## config.mk

```make
export PLATFORM = ihp-sg13g2
export DESIGN_NAME = regfile_mp_sb_flat
export DESIGN_NICKNAME = d
export VERILOG_FILES = /design/src/rtl/regfile_mp_sb_if.sv /design/src/rtl/regfile_mp_sb.sv /design/src/flat_wrapper.sv
export SDC_FILE = /design/constraint.sdc
export NUM_CORES = 2
export LEC_CHECK = 0
export ABC_AREA = 0
export ABC_CLOCK_PERIOD_IN_PS = 1710
export BUFFER_PORTS_ARGS = -buffer_cell sg13g2_buf_2
export CAP_MARGIN = 20
export CORE_ASPECT_RATIO = 0.8
export CORE_MARGIN = 20
export CORE_UTILIZATION = 45
export DETAILED_ROUTE_END_ITERATION = 8
export REMOVE_ABC_BUFFERS = 1
export SLEW_MARGIN = 15
export SYNTH_ARGS = -nofsm -noshare
export SYNTH_HDL_FRONTEND = slang
export SYNTH_SLANG_ARGS = --single-unit
```

## constraint.sdc

```tcl
create_clock -name clk -period 1.71 [get_ports clk]
set_input_delay 0.2565 -clock clk [delete_from_list [all_inputs] [get_ports clk]]
set_output_delay 0.2565 -clock clk [all_outputs]
set_load 0.05 [all_outputs]
```

## src/rtl/regfile_mp_sb_if.sv

```systemverilog
// Bundles the register-file bus: write ports, read ports and scoreboard set.
// Packed vectors carry port i at [i*W +: W].
interface regfile_mp_sb_if #(
    parameter int DATA_W = 32,
    parameter int ADDR_W = 5,
    parameter int NUM_RD = 2,
    parameter int NUM_WR = 2
);
    logic [NUM_WR-1:0]        wr_en;
    logic [NUM_WR*ADDR_W-1:0] wr_addr;
    logic [NUM_WR*DATA_W-1:0] wr_data;
    logic [NUM_RD*ADDR_W-1:0] rd_addr;
    logic [NUM_RD*DATA_W-1:0] rd_data;
    logic [NUM_RD-1:0]        rd_busy;
    logic                     sb_set_en;
    logic [ADDR_W-1:0]        sb_set_addr;
    logic                     busy_any;

    modport master (
        output wr_en, wr_addr, wr_data, rd_addr, sb_set_en, sb_set_addr,
        input  rd_data, rd_busy, busy_any
    );

    modport slave (
        input  wr_en, wr_addr, wr_data, rd_addr, sb_set_en, sb_set_addr,
        output rd_data, rd_busy, busy_any
    );
endinterface

```

## src/rtl/regfile_mp_sb.sv

```systemverilog
// Multi-port register file with same-cycle write-to-read bypass and a
// per-register pending-write scoreboard; r0 is hardwired to zero.
module regfile_mp_sb #(
    parameter int DATA_W = 32,
    parameter int ADDR_W = 5,
    parameter int NUM_RD = 2,
    parameter int NUM_WR = 2
) (
    input  logic            clk,
    input  logic            rst_n,
    regfile_mp_sb_if.slave  bus
);
    localparam int DEPTH = 2 ** ADDR_W;

    logic [DATA_W-1:0] regs_reg [DEPTH];
    logic [DEPTH-1:0]  busy_reg;
    logic [DEPTH-1:0]  busy_next;
    logic [ADDR_W-1:0] wa [NUM_WR];
    logic [DATA_W-1:0] wd [NUM_WR];

    genvar gi;
    generate
        for (gi = 0; gi < NUM_WR; gi++) begin : g_wr
            assign wa[gi] = bus.wr_addr[gi*ADDR_W +: ADDR_W];
            assign wd[gi] = bus.wr_data[gi*DATA_W +: DATA_W];
        end
    endgenerate

    // Ascending port order makes the highest-index enabled port win a collision.
    always_ff @(posedge clk or negedge rst_n) begin
        if (!rst_n) begin
            for (int r = 0; r < DEPTH; r++) regs_reg[r] <= '0;
            busy_reg <= '0;
        end else begin
            for (int i = 0; i < NUM_WR; i++) begin
                if (bus.wr_en[i] && wa[i] != '0) regs_reg[wa[i]] <= wd[i];
            end
            busy_reg <= busy_next;
        end
    end

    // Clears are applied before the set so a new producer keeps the bit pending.
    always_comb begin
        busy_next = busy_reg;
        for (int i = 0; i < NUM_WR; i++) begin
            if (bus.wr_en[i]) busy_next[wa[i]] = 1'b0;
        end
        if (bus.sb_set_en) busy_next[bus.sb_set_addr] = 1'b1;
        busy_next[0] = 1'b0;
    end

    assign bus.busy_any = |busy_reg;

    generate
        for (gi = 0; gi < NUM_RD; gi++) begin : g_rd
            logic [ADDR_W-1:0] ra;
            logic              hit;
            logic [DATA_W-1:0] byp;

            assign ra = bus.rd_addr[gi*ADDR_W +: ADDR_W];

            always_comb begin
                hit = 1'b0;
                byp = regs_reg[ra];
                for (int i = 0; i < NUM_WR; i++) begin
                    if (bus.wr_en[i] && wa[i] == ra) begin
                        hit = 1'b1;
                        byp = wd[i];
                    end
                end
            end

            // Gating with rst_n keeps bypassed data off the outputs during reset.
            assign bus.rd_data[gi*DATA_W +: DATA_W] = (rst_n && ra != '0) ? byp : '0;
            assign bus.rd_busy[gi] = rst_n && (ra != '0) && busy_reg[ra] && !hit;
        end
    endgenerate
endmodule

```

## src/flat_wrapper.sv

```systemverilog
// flat-port wrapper written by rule: the top's interface ports become plain ports
module regfile_mp_sb_flat 
#(
    parameter int DATA_W = 32,
    parameter int ADDR_W = 5,
    parameter int NUM_RD = 2,
    parameter int NUM_WR = 2
)
  (clk, rst_n, bus_wr_en, bus_wr_addr, bus_wr_data, bus_rd_addr, bus_sb_set_en, bus_sb_set_addr, bus_rd_data, bus_rd_busy, bus_busy_any);
  regfile_mp_sb_if #(.DATA_W(DATA_W), .ADDR_W(ADDR_W), .NUM_RD(NUM_RD), .NUM_WR(NUM_WR)) bus_i ();
  input  logic clk;
  input  logic rst_n;
  input wire logic [$bits(bus_i.wr_en)-1:0] bus_wr_en;
  input wire logic [$bits(bus_i.wr_addr)-1:0] bus_wr_addr;
  input wire logic [$bits(bus_i.wr_data)-1:0] bus_wr_data;
  input wire logic [$bits(bus_i.rd_addr)-1:0] bus_rd_addr;
  input wire logic [$bits(bus_i.sb_set_en)-1:0] bus_sb_set_en;
  input wire logic [$bits(bus_i.sb_set_addr)-1:0] bus_sb_set_addr;
  output wire logic [$bits(bus_i.rd_data)-1:0] bus_rd_data;
  output wire logic [$bits(bus_i.rd_busy)-1:0] bus_rd_busy;
  output wire logic [$bits(bus_i.busy_any)-1:0] bus_busy_any;
  assign bus_i.wr_en = bus_wr_en;
  assign bus_i.wr_addr = bus_wr_addr;
  assign bus_i.wr_data = bus_wr_data;
  assign bus_i.rd_addr = bus_rd_addr;
  assign bus_i.sb_set_en = bus_sb_set_en;
  assign bus_i.sb_set_addr = bus_sb_set_addr;
  assign bus_rd_data = bus_i.rd_data;
  assign bus_rd_busy = bus_i.rd_busy;
  assign bus_busy_any = bus_i.busy_any;
  regfile_mp_sb #(.DATA_W(DATA_W), .ADDR_W(ADDR_W), .NUM_RD(NUM_RD), .NUM_WR(NUM_WR)) u_core (.clk(clk), .rst_n(rst_n), .bus(bus_i));
endmodule
```

## ihp-sg13g2_excerpts/config.mk

```make
# Some lines of ihp-sg13g2/config.mk
# A value set with ?= is a default, which the design's own settings replace.
export DONT_USE_CELLS += \
sg13g2_lgcp_1 \
sg13g2_sighold \
sg13g2_slgcp_1 \
sg13g2_dfrbp_2
export CORE_MARGIN ?= 17.5
export PLACE_DENSITY ?= 0.65
export MIN_ROUTING_LAYER    ?= Metal2
export MAX_ROUTING_LAYER    ?= Metal5
```

## ihp-sg13g2_excerpts/tech.lef

```lef
# Some lines of ihp-sg13g2/lef/sg13g2_tech.lef
LAYER Metal2
  TYPE ROUTING ;
  DIRECTION VERTICAL ;
  PITCH 0.48 ;
  WIDTH 0.20 ;
END Metal2
LAYER Metal3
  TYPE ROUTING ;
  DIRECTION HORIZONTAL ;
  PITCH 0.42 ;
  WIDTH 0.20 ;
END Metal3
LAYER Metal4
  TYPE ROUTING ;
  DIRECTION VERTICAL ;
  PITCH 0.48 ;
  WIDTH 0.20 ;
END Metal4
LAYER Metal5
  TYPE ROUTING ;
  DIRECTION HORIZONTAL ;
  PITCH 0.42 ;
  WIDTH 0.20 ;
END Metal5
# Some lines of ihp-sg13g2/lef/sg13g2_stdcell.lef
SITE CoreSite
  CLASS CORE ;
  SIZE 0.48 BY 3.78 ;
END CoreSite
```

## ihp-sg13g2_excerpts/setRC.tcl

```tcl
# Some lines of ihp-sg13g2/setRC.tcl
# kohm/um and pF/um, for estimates until the routed wires are extracted.
set_layer_rc -layer Metal2 -resistance 2.53519E-03 -capacitance 1.69121E-04
set_layer_rc -layer Metal3 -resistance 1.54329E-03 -capacitance 1.82832E-04
set_layer_rc -layer Metal4 -resistance 6.31424E-04 -capacitance 1.66454E-04
set_layer_rc -layer Metal5 -resistance 6.84051E-04 -capacitance 8.57431E-05
set_wire_rc -signal -resistance 2.07259E-03 -capacitance 1.73072E-04
set_wire_rc -clock -resistance 2.48603E-03 -capacitance 1.44812E-04
```

## ihp-sg13g2_excerpts/cells.lib

```liberty
/* Excerpt of the cell library that the flow read, with its values unchanged. It holds, for a
   selection of cell families, the type with the most instances after synthesis. It also covers part
   of the worst setup path after layout. Delay tables are given for some arcs of that path, cut to
   the rows and columns near its slews and loads. Where several tables fit an arc's edges, the
   slowest sets its delay; tables that set no delay on this path are left out. The other tables are
   samples, cut to their first index points. Everything else is left out. */
/* ihp-sg13g2/lib/sg13g2_stdcell_typ_1p20V_25C.lib */
library (sg13g2_stdcell_typ_1p20V_25C) {
  delay_model : table_lookup;
  capacitive_load_unit (1,pf);
  leakage_power_unit : "1pW";
  time_unit : "1ns";
  voltage_unit : "1V";
  nom_temperature : 25;
  nom_voltage : 1.2;
  operating_conditions (sg13g2_stdcell_typ_1p20V_25C) {
    process : 1;
    temperature : 25;
    voltage : 1.2;
  }
  lu_table_template (TIMING_DELAY_7x7ds1) {
    variable_1 : input_net_transition;
    variable_2 : total_output_net_capacitance;
  }
  power_lut_template (passive_POWER_7x1ds1) {
    variable_1 : input_transition_time;
  }
  cell (sg13g2_a21oi_1) {
    area : 9.072;
    cell_leakage_power : 114.477;
    pin (Y) {
      direction : "output";
      function : "!((A1*A2)+B1)";
      timing () {
        related_pin : "A1";
        timing_sense : negative_unate;
        timing_type : combinational;
        cell_fall (TIMING_DELAY_7x7ds1) {
          index_1 ("0.0966, 0.174, 0.3294, 0.6408");
          index_2 ("0.001, 0.0234, 0.039");
          values ( \
            "0.0686326, 0.176287, 0.240891", \
            "0.0868663, 0.213236, 0.281434", \
            "0.112125, 0.271752, 0.351187", \
            "0.147382, 0.359059, 0.459309" \
          );
        }
      }
    }
    pin (A1) {
      direction : "input";
      capacitance : 0.00301392;
    }
    pin (A2) {
      direction : "input";
      capacitance : 0.00304949;
    }
    pin (B1) {
      direction : "input";
      capacitance : 0.00287829;
    }
  }
  cell (sg13g2_buf_16) {
    area : 45.36;
    pin (X) {
      direction : "output";
      function : "A";
      timing () {
        related_pin : "A";
        timing_sense : positive_unate;
        timing_type : combinational;
        cell_rise (TIMING_DELAY_7x7ds1) {
          index_1 ("0.0186, 0.0966, 0.174");
          index_2 ("0.001, 0.3744, 0.624");
          values ( \
            "0.0559696, 0.129942, 0.174003", \
            "0.09361, 0.168776, 0.212744", \
            "0.118026, 0.195208, 0.238981" \
          );
        }
      }
    }
    pin (A) {
      direction : "input";
      capacitance : 0.0170499;
    }
  }
  cell (sg13g2_buf_2) {
    area : 9.072;
    pin (X) {
      direction : "output";
      function : "A";
      timing () {
        related_pin : "A";
        timing_sense : positive_unate;
        timing_type : combinational;
        cell_fall (TIMING_DELAY_7x7ds1) {
          index_1 ("0.0966, 0.174");
          index_2 ("0.001, 0.0468, 0.078");
          values ( \
            "0.0973287, 0.160149, 0.195372", \
            "0.121182, 0.185907, 0.221283" \
          );
        }
      }
    }
    pin (A) {
      direction : "input";
      capacitance : 0.00261926;
    }
  }
  cell (sg13g2_buf_8) {
    area : 23.5872;
    pin (X) {
      direction : "output";
      function : "A";
      timing () {
        related_pin : "A";
        timing_sense : positive_unate;
        timing_type : combinational;
        cell_rise (TIMING_DELAY_7x7ds1) {
          index_1 ("0.0186, 0.0966");
          index_2 ("0.001, 0.1872");
          values ( \
            "0.0558704, 0.128711", \
            "0.0936785, 0.167695" \
          );
        }
        cell_fall (TIMING_DELAY_7x7ds1) {
          index_1 ("0.0186, 0.0966, 0.174");
          index_2 ("0.001, 0.1872, 0.312");
          values ( \
            "0.0630408, 0.128584, 0.164302", \
            "0.100198, 0.166951, 0.202729", \
            "0.124937, 0.193854, 0.229647" \
          );
        }
      }
    }
    pin (A) {
      direction : "input";
      capacitance : 0.00856578;
    }
  }
  cell (sg13g2_dfrbpq_1) {
    area : 48.9888;
    cell_leakage_power : 510.516;
    pin (Q) {
      direction : "output";
      function : "IQ";
    }
    pin (CLK) {
      direction : "input";
      capacitance : 0.00276968;
      internal_power () {
        rise_power (passive_POWER_7x1ds1) {
          index_1 ("0.0186, 0.0966, 0.174");
          values ( \
            "0.0110468, 0.0106605, 0.0106869" \
          );
        }
      }
    }
    pin (D) {
      direction : "input";
      capacitance : 0.00141962;
    }
    pin (RESET_B) {
      direction : "input";
      capacitance : 0.00508666;
    }
    ff (IQ,IQN) {
      clear : "RESET_B'";
      clocked_on : "CLK";
      next_state : "D";
    }
  }
  cell (sg13g2_mux4_1) {
    area : 38.1024;
    pin (X) {
      direction : "output";
      function : "(A0*(!S0*!S1))+(A1*(S0*!S1))+(A2*(!S0*S1))+(A3*(S0*S1))";
      timing () {
        related_pin : "S0";
        timing_sense : negative_unate;
        timing_type : combinational;
        when : "(A2 * !A3 * S1)";
        cell_fall (TIMING_DELAY_7x7ds1) {
          index_1 ("0.0186, 0.0966, 0.174");
          index_2 ("0.001, 0.0234, 0.039");
          values ( \
            "0.194835, 0.275779, 0.316005", \
            "0.234428, 0.315231, 0.355565", \
            "0.259685, 0.3404, 0.380296" \
          );
        }
      }
    }
    pin (A0) {
      direction : "input";
      capacitance : 0.0027824;
    }
    pin (A1) {
      direction : "input";
      capacitance : 0.00275974;
    }
    pin (A2) {
      direction : "input";
      capacitance : 0.00278105;
    }
    pin (A3) {
      direction : "input";
      capacitance : 0.00284281;
    }
    pin (S0) {
      direction : "input";
      capacitance : 0.00824878;
    }
    pin (S1) {
      direction : "input";
      capacitance : 0.00501805;
    }
  }
  cell (sg13g2_nand2_1) {
    area : 7.2576;
    cell_leakage_power : 81.2456;
    pin (Y) {
      direction : "output";
      function : "!(A*B)";
    }
    pin (A) {
      direction : "input";
      capacitance : 0.00288593;
    }
    pin (B) {
      direction : "input";
      capacitance : 0.00297812;
    }
  }
  cell (sg13g2_o21ai_1) {
    area : 9.072;
    cell_leakage_power : 126.64;
    pin (Y) {
      direction : "output";
      function : "!((A1+A2)*B1)";
      timing () {
        related_pin : "A1";
        timing_sense : negative_unate;
        timing_type : combinational;
        cell_rise (TIMING_DELAY_7x7ds1) {
          index_1 ("0.0186, 0.0966");
          index_2 ("0.001, 0.0234");
          values ( \
            "0.0668415, 0.223627", \
            "0.0953483, 0.256032" \
          );
        }
      }
    }
    pin (A1) {
      direction : "input";
      capacitance : 0.00337155;
    }
    pin (A2) {
      direction : "input";
      capacitance : 0.0033406;
    }
    pin (B1) {
      direction : "input";
      capacitance : 0.00320963;
    }
  }
}
```

The excerpt's cells in the synthesized netlist
cells by type
  cell type                      count  area (sq um)
  o21ai_1                        1299   11784.5
  nand2_1                        1136   8244.6
  a21oi_1                        1128   10233.2
  dfrbpq_1                       1023   50115.5
  mux4_1                         336    12802.4
  buf_8                          243    5731.7
  buf_2                          216    1959.6
  buf_16                         8      362.9
  types not in the excerpt (31)  2924   30453.0
  total                          8313   131687.5

Cell delays on the worst setup path of the routed design
With extracted wires. A load is pins plus wire; the timer also models wire resistance, so a delay can differ from the table's value at that load.

launch
  kind = input-to-output
  input arrival = 0.2565 ns

arcs
  cell type  pins     edges         input wire delay (ns)  slew at the input (ns)  load capacitance (pF)  cell delay (ns)
  buf_16     A -> X   rise -> rise  0.0002                 0.0005                  0.1501                 0.0704
  buf_16     A -> X   rise -> rise  0.0059                 0.0507                  0.0359                 0.0783
  buf_8      A -> X   rise -> rise  0.0002                 0.0240                  0.0196                 0.0657
  buf_16     A -> X   rise -> rise  0.0003                 0.0231                  0.0730                 0.0714
  buf_16     A -> X   rise -> rise  0.0031                 0.0314                  0.0626                 0.0738
  buf_8      A -> X   rise -> rise  0.0001                 0.0290                  0.0206                 0.0685
  buf_16     A -> X   rise -> rise  0.0003                 0.0238                  0.0657                 0.0707
  mux4_1     S0 -> X  rise -> fall  0.0022                 0.0296                  0.0081                 0.2261
  o21ai_1    A1 -> Y  fall -> rise  0.0001                 0.0524                  0.0212                 0.2218
  a21oi_1    A1 -> Y  rise -> fall  0.0008                 0.2372                  0.0039                 0.1154
  o21ai_1    A1 -> Y  fall -> rise  0.0000                 0.0786                  0.0200                 0.2240
  a221oi_1   B1 -> Y  rise -> fall  0.0006                 0.2250                  0.0083                 0.1501
  buf_2      A -> X   fall -> fall  0.0001                 0.1180                  0.0207                 0.1310
  buf_8      A -> X   fall -> fall  0.0005                 0.0459                  0.0534                 0.0942

at the end point
  data arrival time = 1.9333 ns
  data required time = 1.4535 ns
  slack = -0.4798 ns

==> metrics.md <==
| Metric | Value |
|---|---|
| Fmax | 0.4567 GHz |
| CTS tree | built |
| First-pass GRT wire length | approximately 640 mm |
| Clock latency on the worst-skew pair | ~0.44 ns |
| Top-count cell post-synth | o21ai_1 |
| CP max stage cell | mux4_1 |
| Worst-path cell chain | buf_16 > buf_16 > buf_8 > buf_16 > buf_16 > buf_8 > buf_16 > mux4_1 > o21ai_1 > a21oi_1 > o21ai_1 > a221oi_1 > buf_2 > buf_8 |
| Vias per cell | approximately 7.6 |
| Max-capacitance violation count | 0 |
| Comb power frac | around 21% |
| Syn avg cell area | roughly 16 um^2 |
| Area Overhead vs Synth | 23.84% |
| Sequential cell area fraction in the yosys report | 38.06% |
| Main area contributors after synthesis | dfrbpq_1, mux4_1, o21ai_1 |
| Reg2Reg Setup Slack | 0.70 ns |
| Place WS | -0.8678 ns |
| Relative slew slack | 80.02% |
| Slowest stage delay, CP | 0.23 ns |
| Initial core utilization | 45.39% |
| Final setup vio count | 68 |
| Post-synth top area share | 38.06% |
| WS Path Type | in -> out |
| 1st-pass router iterations | 6 |
| Synthesized cell area | 131700 um^2 |
| Min-Delay Path Class | in -> reg |
| Top FF cell, synth | dfrbpq_1 |
| Total CTS buffers | between 150 and 200 |
| Switching fraction of total power | 23.38% |
| Metal3 wire len | roughly 220 mm |
| Vias in the first global route | 69353 |
| Pleak | 9470 nW |
| Status | finished with violations |
| Crit Path Max Fanout | 7 |
| Die area | roughly 340000 um^2 |
| DRT iter0 DRCs | 7982 |
| CP Capture Type | output port |
| Fin. Hold Viols | 0 |
| P_sw | 0.01970 W |
| Core area | 290100 um^2 |
| Failing checks | fanout limit, setup timing |
| Wire per inst | 47.27 um |
| Setup tns final | -19.23 ns |
| DRT Wirelength | 469.1 mm |
| Top Ports | 161 |
| Startpoint types | input port |
| Reg-to-Reg Start | u_core.regs_reg[20]$_DFF_PN0_ |
| Cell taking the most area after synthesis | dfrbpq_1 |
| Buffers & Inverters on Critical Path | 9 |
| Site Rows | 127 |
| Netlist cell types | 39 |
| Worst hold start | bus_wr_data[27] |
| Max clock buf depth | 4 |
| Instance count on the critical path | 14 |
| Number of flip-flops in the largest register | just under 1000 |
| Metal2 Routed Length | 186.6 mm |
| Largest net degree at the start of global routing | 17 |
| Critical path's top delay family | buffers and inverters |
| GR Util All Layers | between 15 and 20% |
| Worst setup path start | bus_rd_addr[2] |
| # clock sinks | 1023 |
| GR Overflow Total | 0 |
| Data arrival, critical path | 1.93 ns |
| Pint | 0.06455 W |
| Maximum VDD drop | 16.89 mV |
| Setup Skew | 0 ns |
| Final Critical Period | roughly 2.2 ns |
| Die height | about 520 um |
| Routed length on Metal4 | 54.58 mm |
| Final worst-path cycle share | 128.1% |
| Root buf cell | buf_16 |
| Register bit total from synthesis | 1023 |
| Vias after detailed routing | about 76000 |
| ANT nets after route | 0 |
| Post-synthesis cell count | 8313 |
| DR top layer | Metal5 |
| Tap Count | 0 |
| CP required | approximately 1.5 ns |
| H-tree lvl count | 5 |
| Register share of total power | 51.8% |
| CTS clk-pin slew, worst paths | 0.03 ns |
| DRC Markers | 0 |
| Total Nets Final | 10014 |
| Count of input and output buffers | 160 |
| Top post-synthesis cells by count | o21ai_1, nand2_1, a21oi_1 |
| Power share of the clock group | 27.7% |
| Setup ws final | -0.4798 ns |
| HPWL Detailed | 363.3 mm |
| Hold path cells | 3 |
| Least-Margin Pin Slew | approximately 0.5 ns |
| Chip Width | between 600 and 700 um |
| Slew Viols, Final | 0 |
| Initial antenna violation count | 3 |
| YS warnings | 1 |
| Max-fanout violation count | 2 |
| RSZ-0062 raised after global routing | true |
| R2R depth | 4 |
| RD Place Congestion | between 0.6 and 0.7 |
| Fraction of layout cells with a size suffix above 1 | 19.92% |
| Power per Cell Area | 516.6 nW/um^2 |
| Crit path top cell by count | buf_16 |
final timing paths:
check | end
max | bus_rd_data[10]
min | u_core.regs_reg[731]$_DFF_PN0_
max reg2reg | u_core.regs_reg[20]$_DFF_PN0_
min reg2reg | u_core.busy_reg[23]$_DFF_PN0_
max in group asynchronous | u_core.regs_reg[389]$_DFF_PN0_
min in group asynchronous | u_core.regs_reg[486]$_DFF_PN0_
per-stage QoR:
stage	util [%]	total power (W)	hold slack, ns	cells	cell area [um^2]
after global routing	56.21	0.08621	0.001718	9919	163100
after CTS	55.30	0.08280	0.002728	9851	160400
after floorplan	-	0.05191	0.2807	7216	117000
after global placement	50.10	0.05814	0.3028	9496	145300
final	56.22	0.08425	0.1064	9924	163100
after detailed placement	50.10	0.05876	0.3046	9497	145400
per-layer routing:
layer,track usage [%],vias up
Metal4,3.042,405
Metal5,0.6941,-
Metal2,35.88,36165
Metal1,-,33280
Metal3,29.57,5758
power groups by stage:
stage	sequential [W]	clock [W]	combinational, W
after floorplan	0.0419	0	0.0101
after global placement	0.0432	0	0.0150
after detailed placement	0.0433	0	0.0154
after CTS	0.0432	0.0230	0.0165
after global routing	0.0439	0.0240	0.0184
final	0.0436	0.0233	0.0173
worst min-delay path: cells and delay by family:
kind            cells  cell delay, ns
compound gates      2            0.14
buf+inv             1            0.11
layout by cell type, fill, tap and decap left out, types with 93 or more instances in the layout:
cell type  instances
buf_4            254
buf_1           1035
nor2b_1          902
a21oi_1         1099
a22oi_1           93
o21ai_1         1299
mux4_1           336
dfrbpq_2         154
a221oi_1         134
nor2_1           293
buf_8            586
dfrbpq_1         869
nand2b_1         174
buf_2            449
mux2_1           223
buf_16           339
nand2_1         1118
area by class of cell:
| class | count | area [um^2] |
|---|---|---|
| fillers | 15072 | 127000 |
| flip-flops and latches | 1023 | 50400 |
| clock inverters | 1 | 5.443 |
| inverters | 34 | 212.3 |
| multi-input cells | 6159 | 67340 |
| repair buffers | 2525 | 37080 |
| clock buffers | 177 | 8029 |
| diodes | 5 | 27.22 |
kinds of logic after synthesis:
family | Yosys count | share of synthesized area (%)
flip-flops | 1023 | 38.06
XOR/XNOR | 20 | 0.2204
multiplexers | 561 | 12.82
AND/OR/NAND/NOR | 2886 | 18.26
buffers and inverters | 1131 | 11.31
AO/OA/AOI/OAI | 2692 | 19.33
timing repair:
action,in CTS,in global routing
hold endpoints to repair,89,0
pin swaps,217,203
resized for setup,713,318
setup buffers,154,96
hold buffers,39,0
endpoints found under the setup margin,66,67
cloned,0,0
Note: power is estimated with default switching activity, not from simulation.
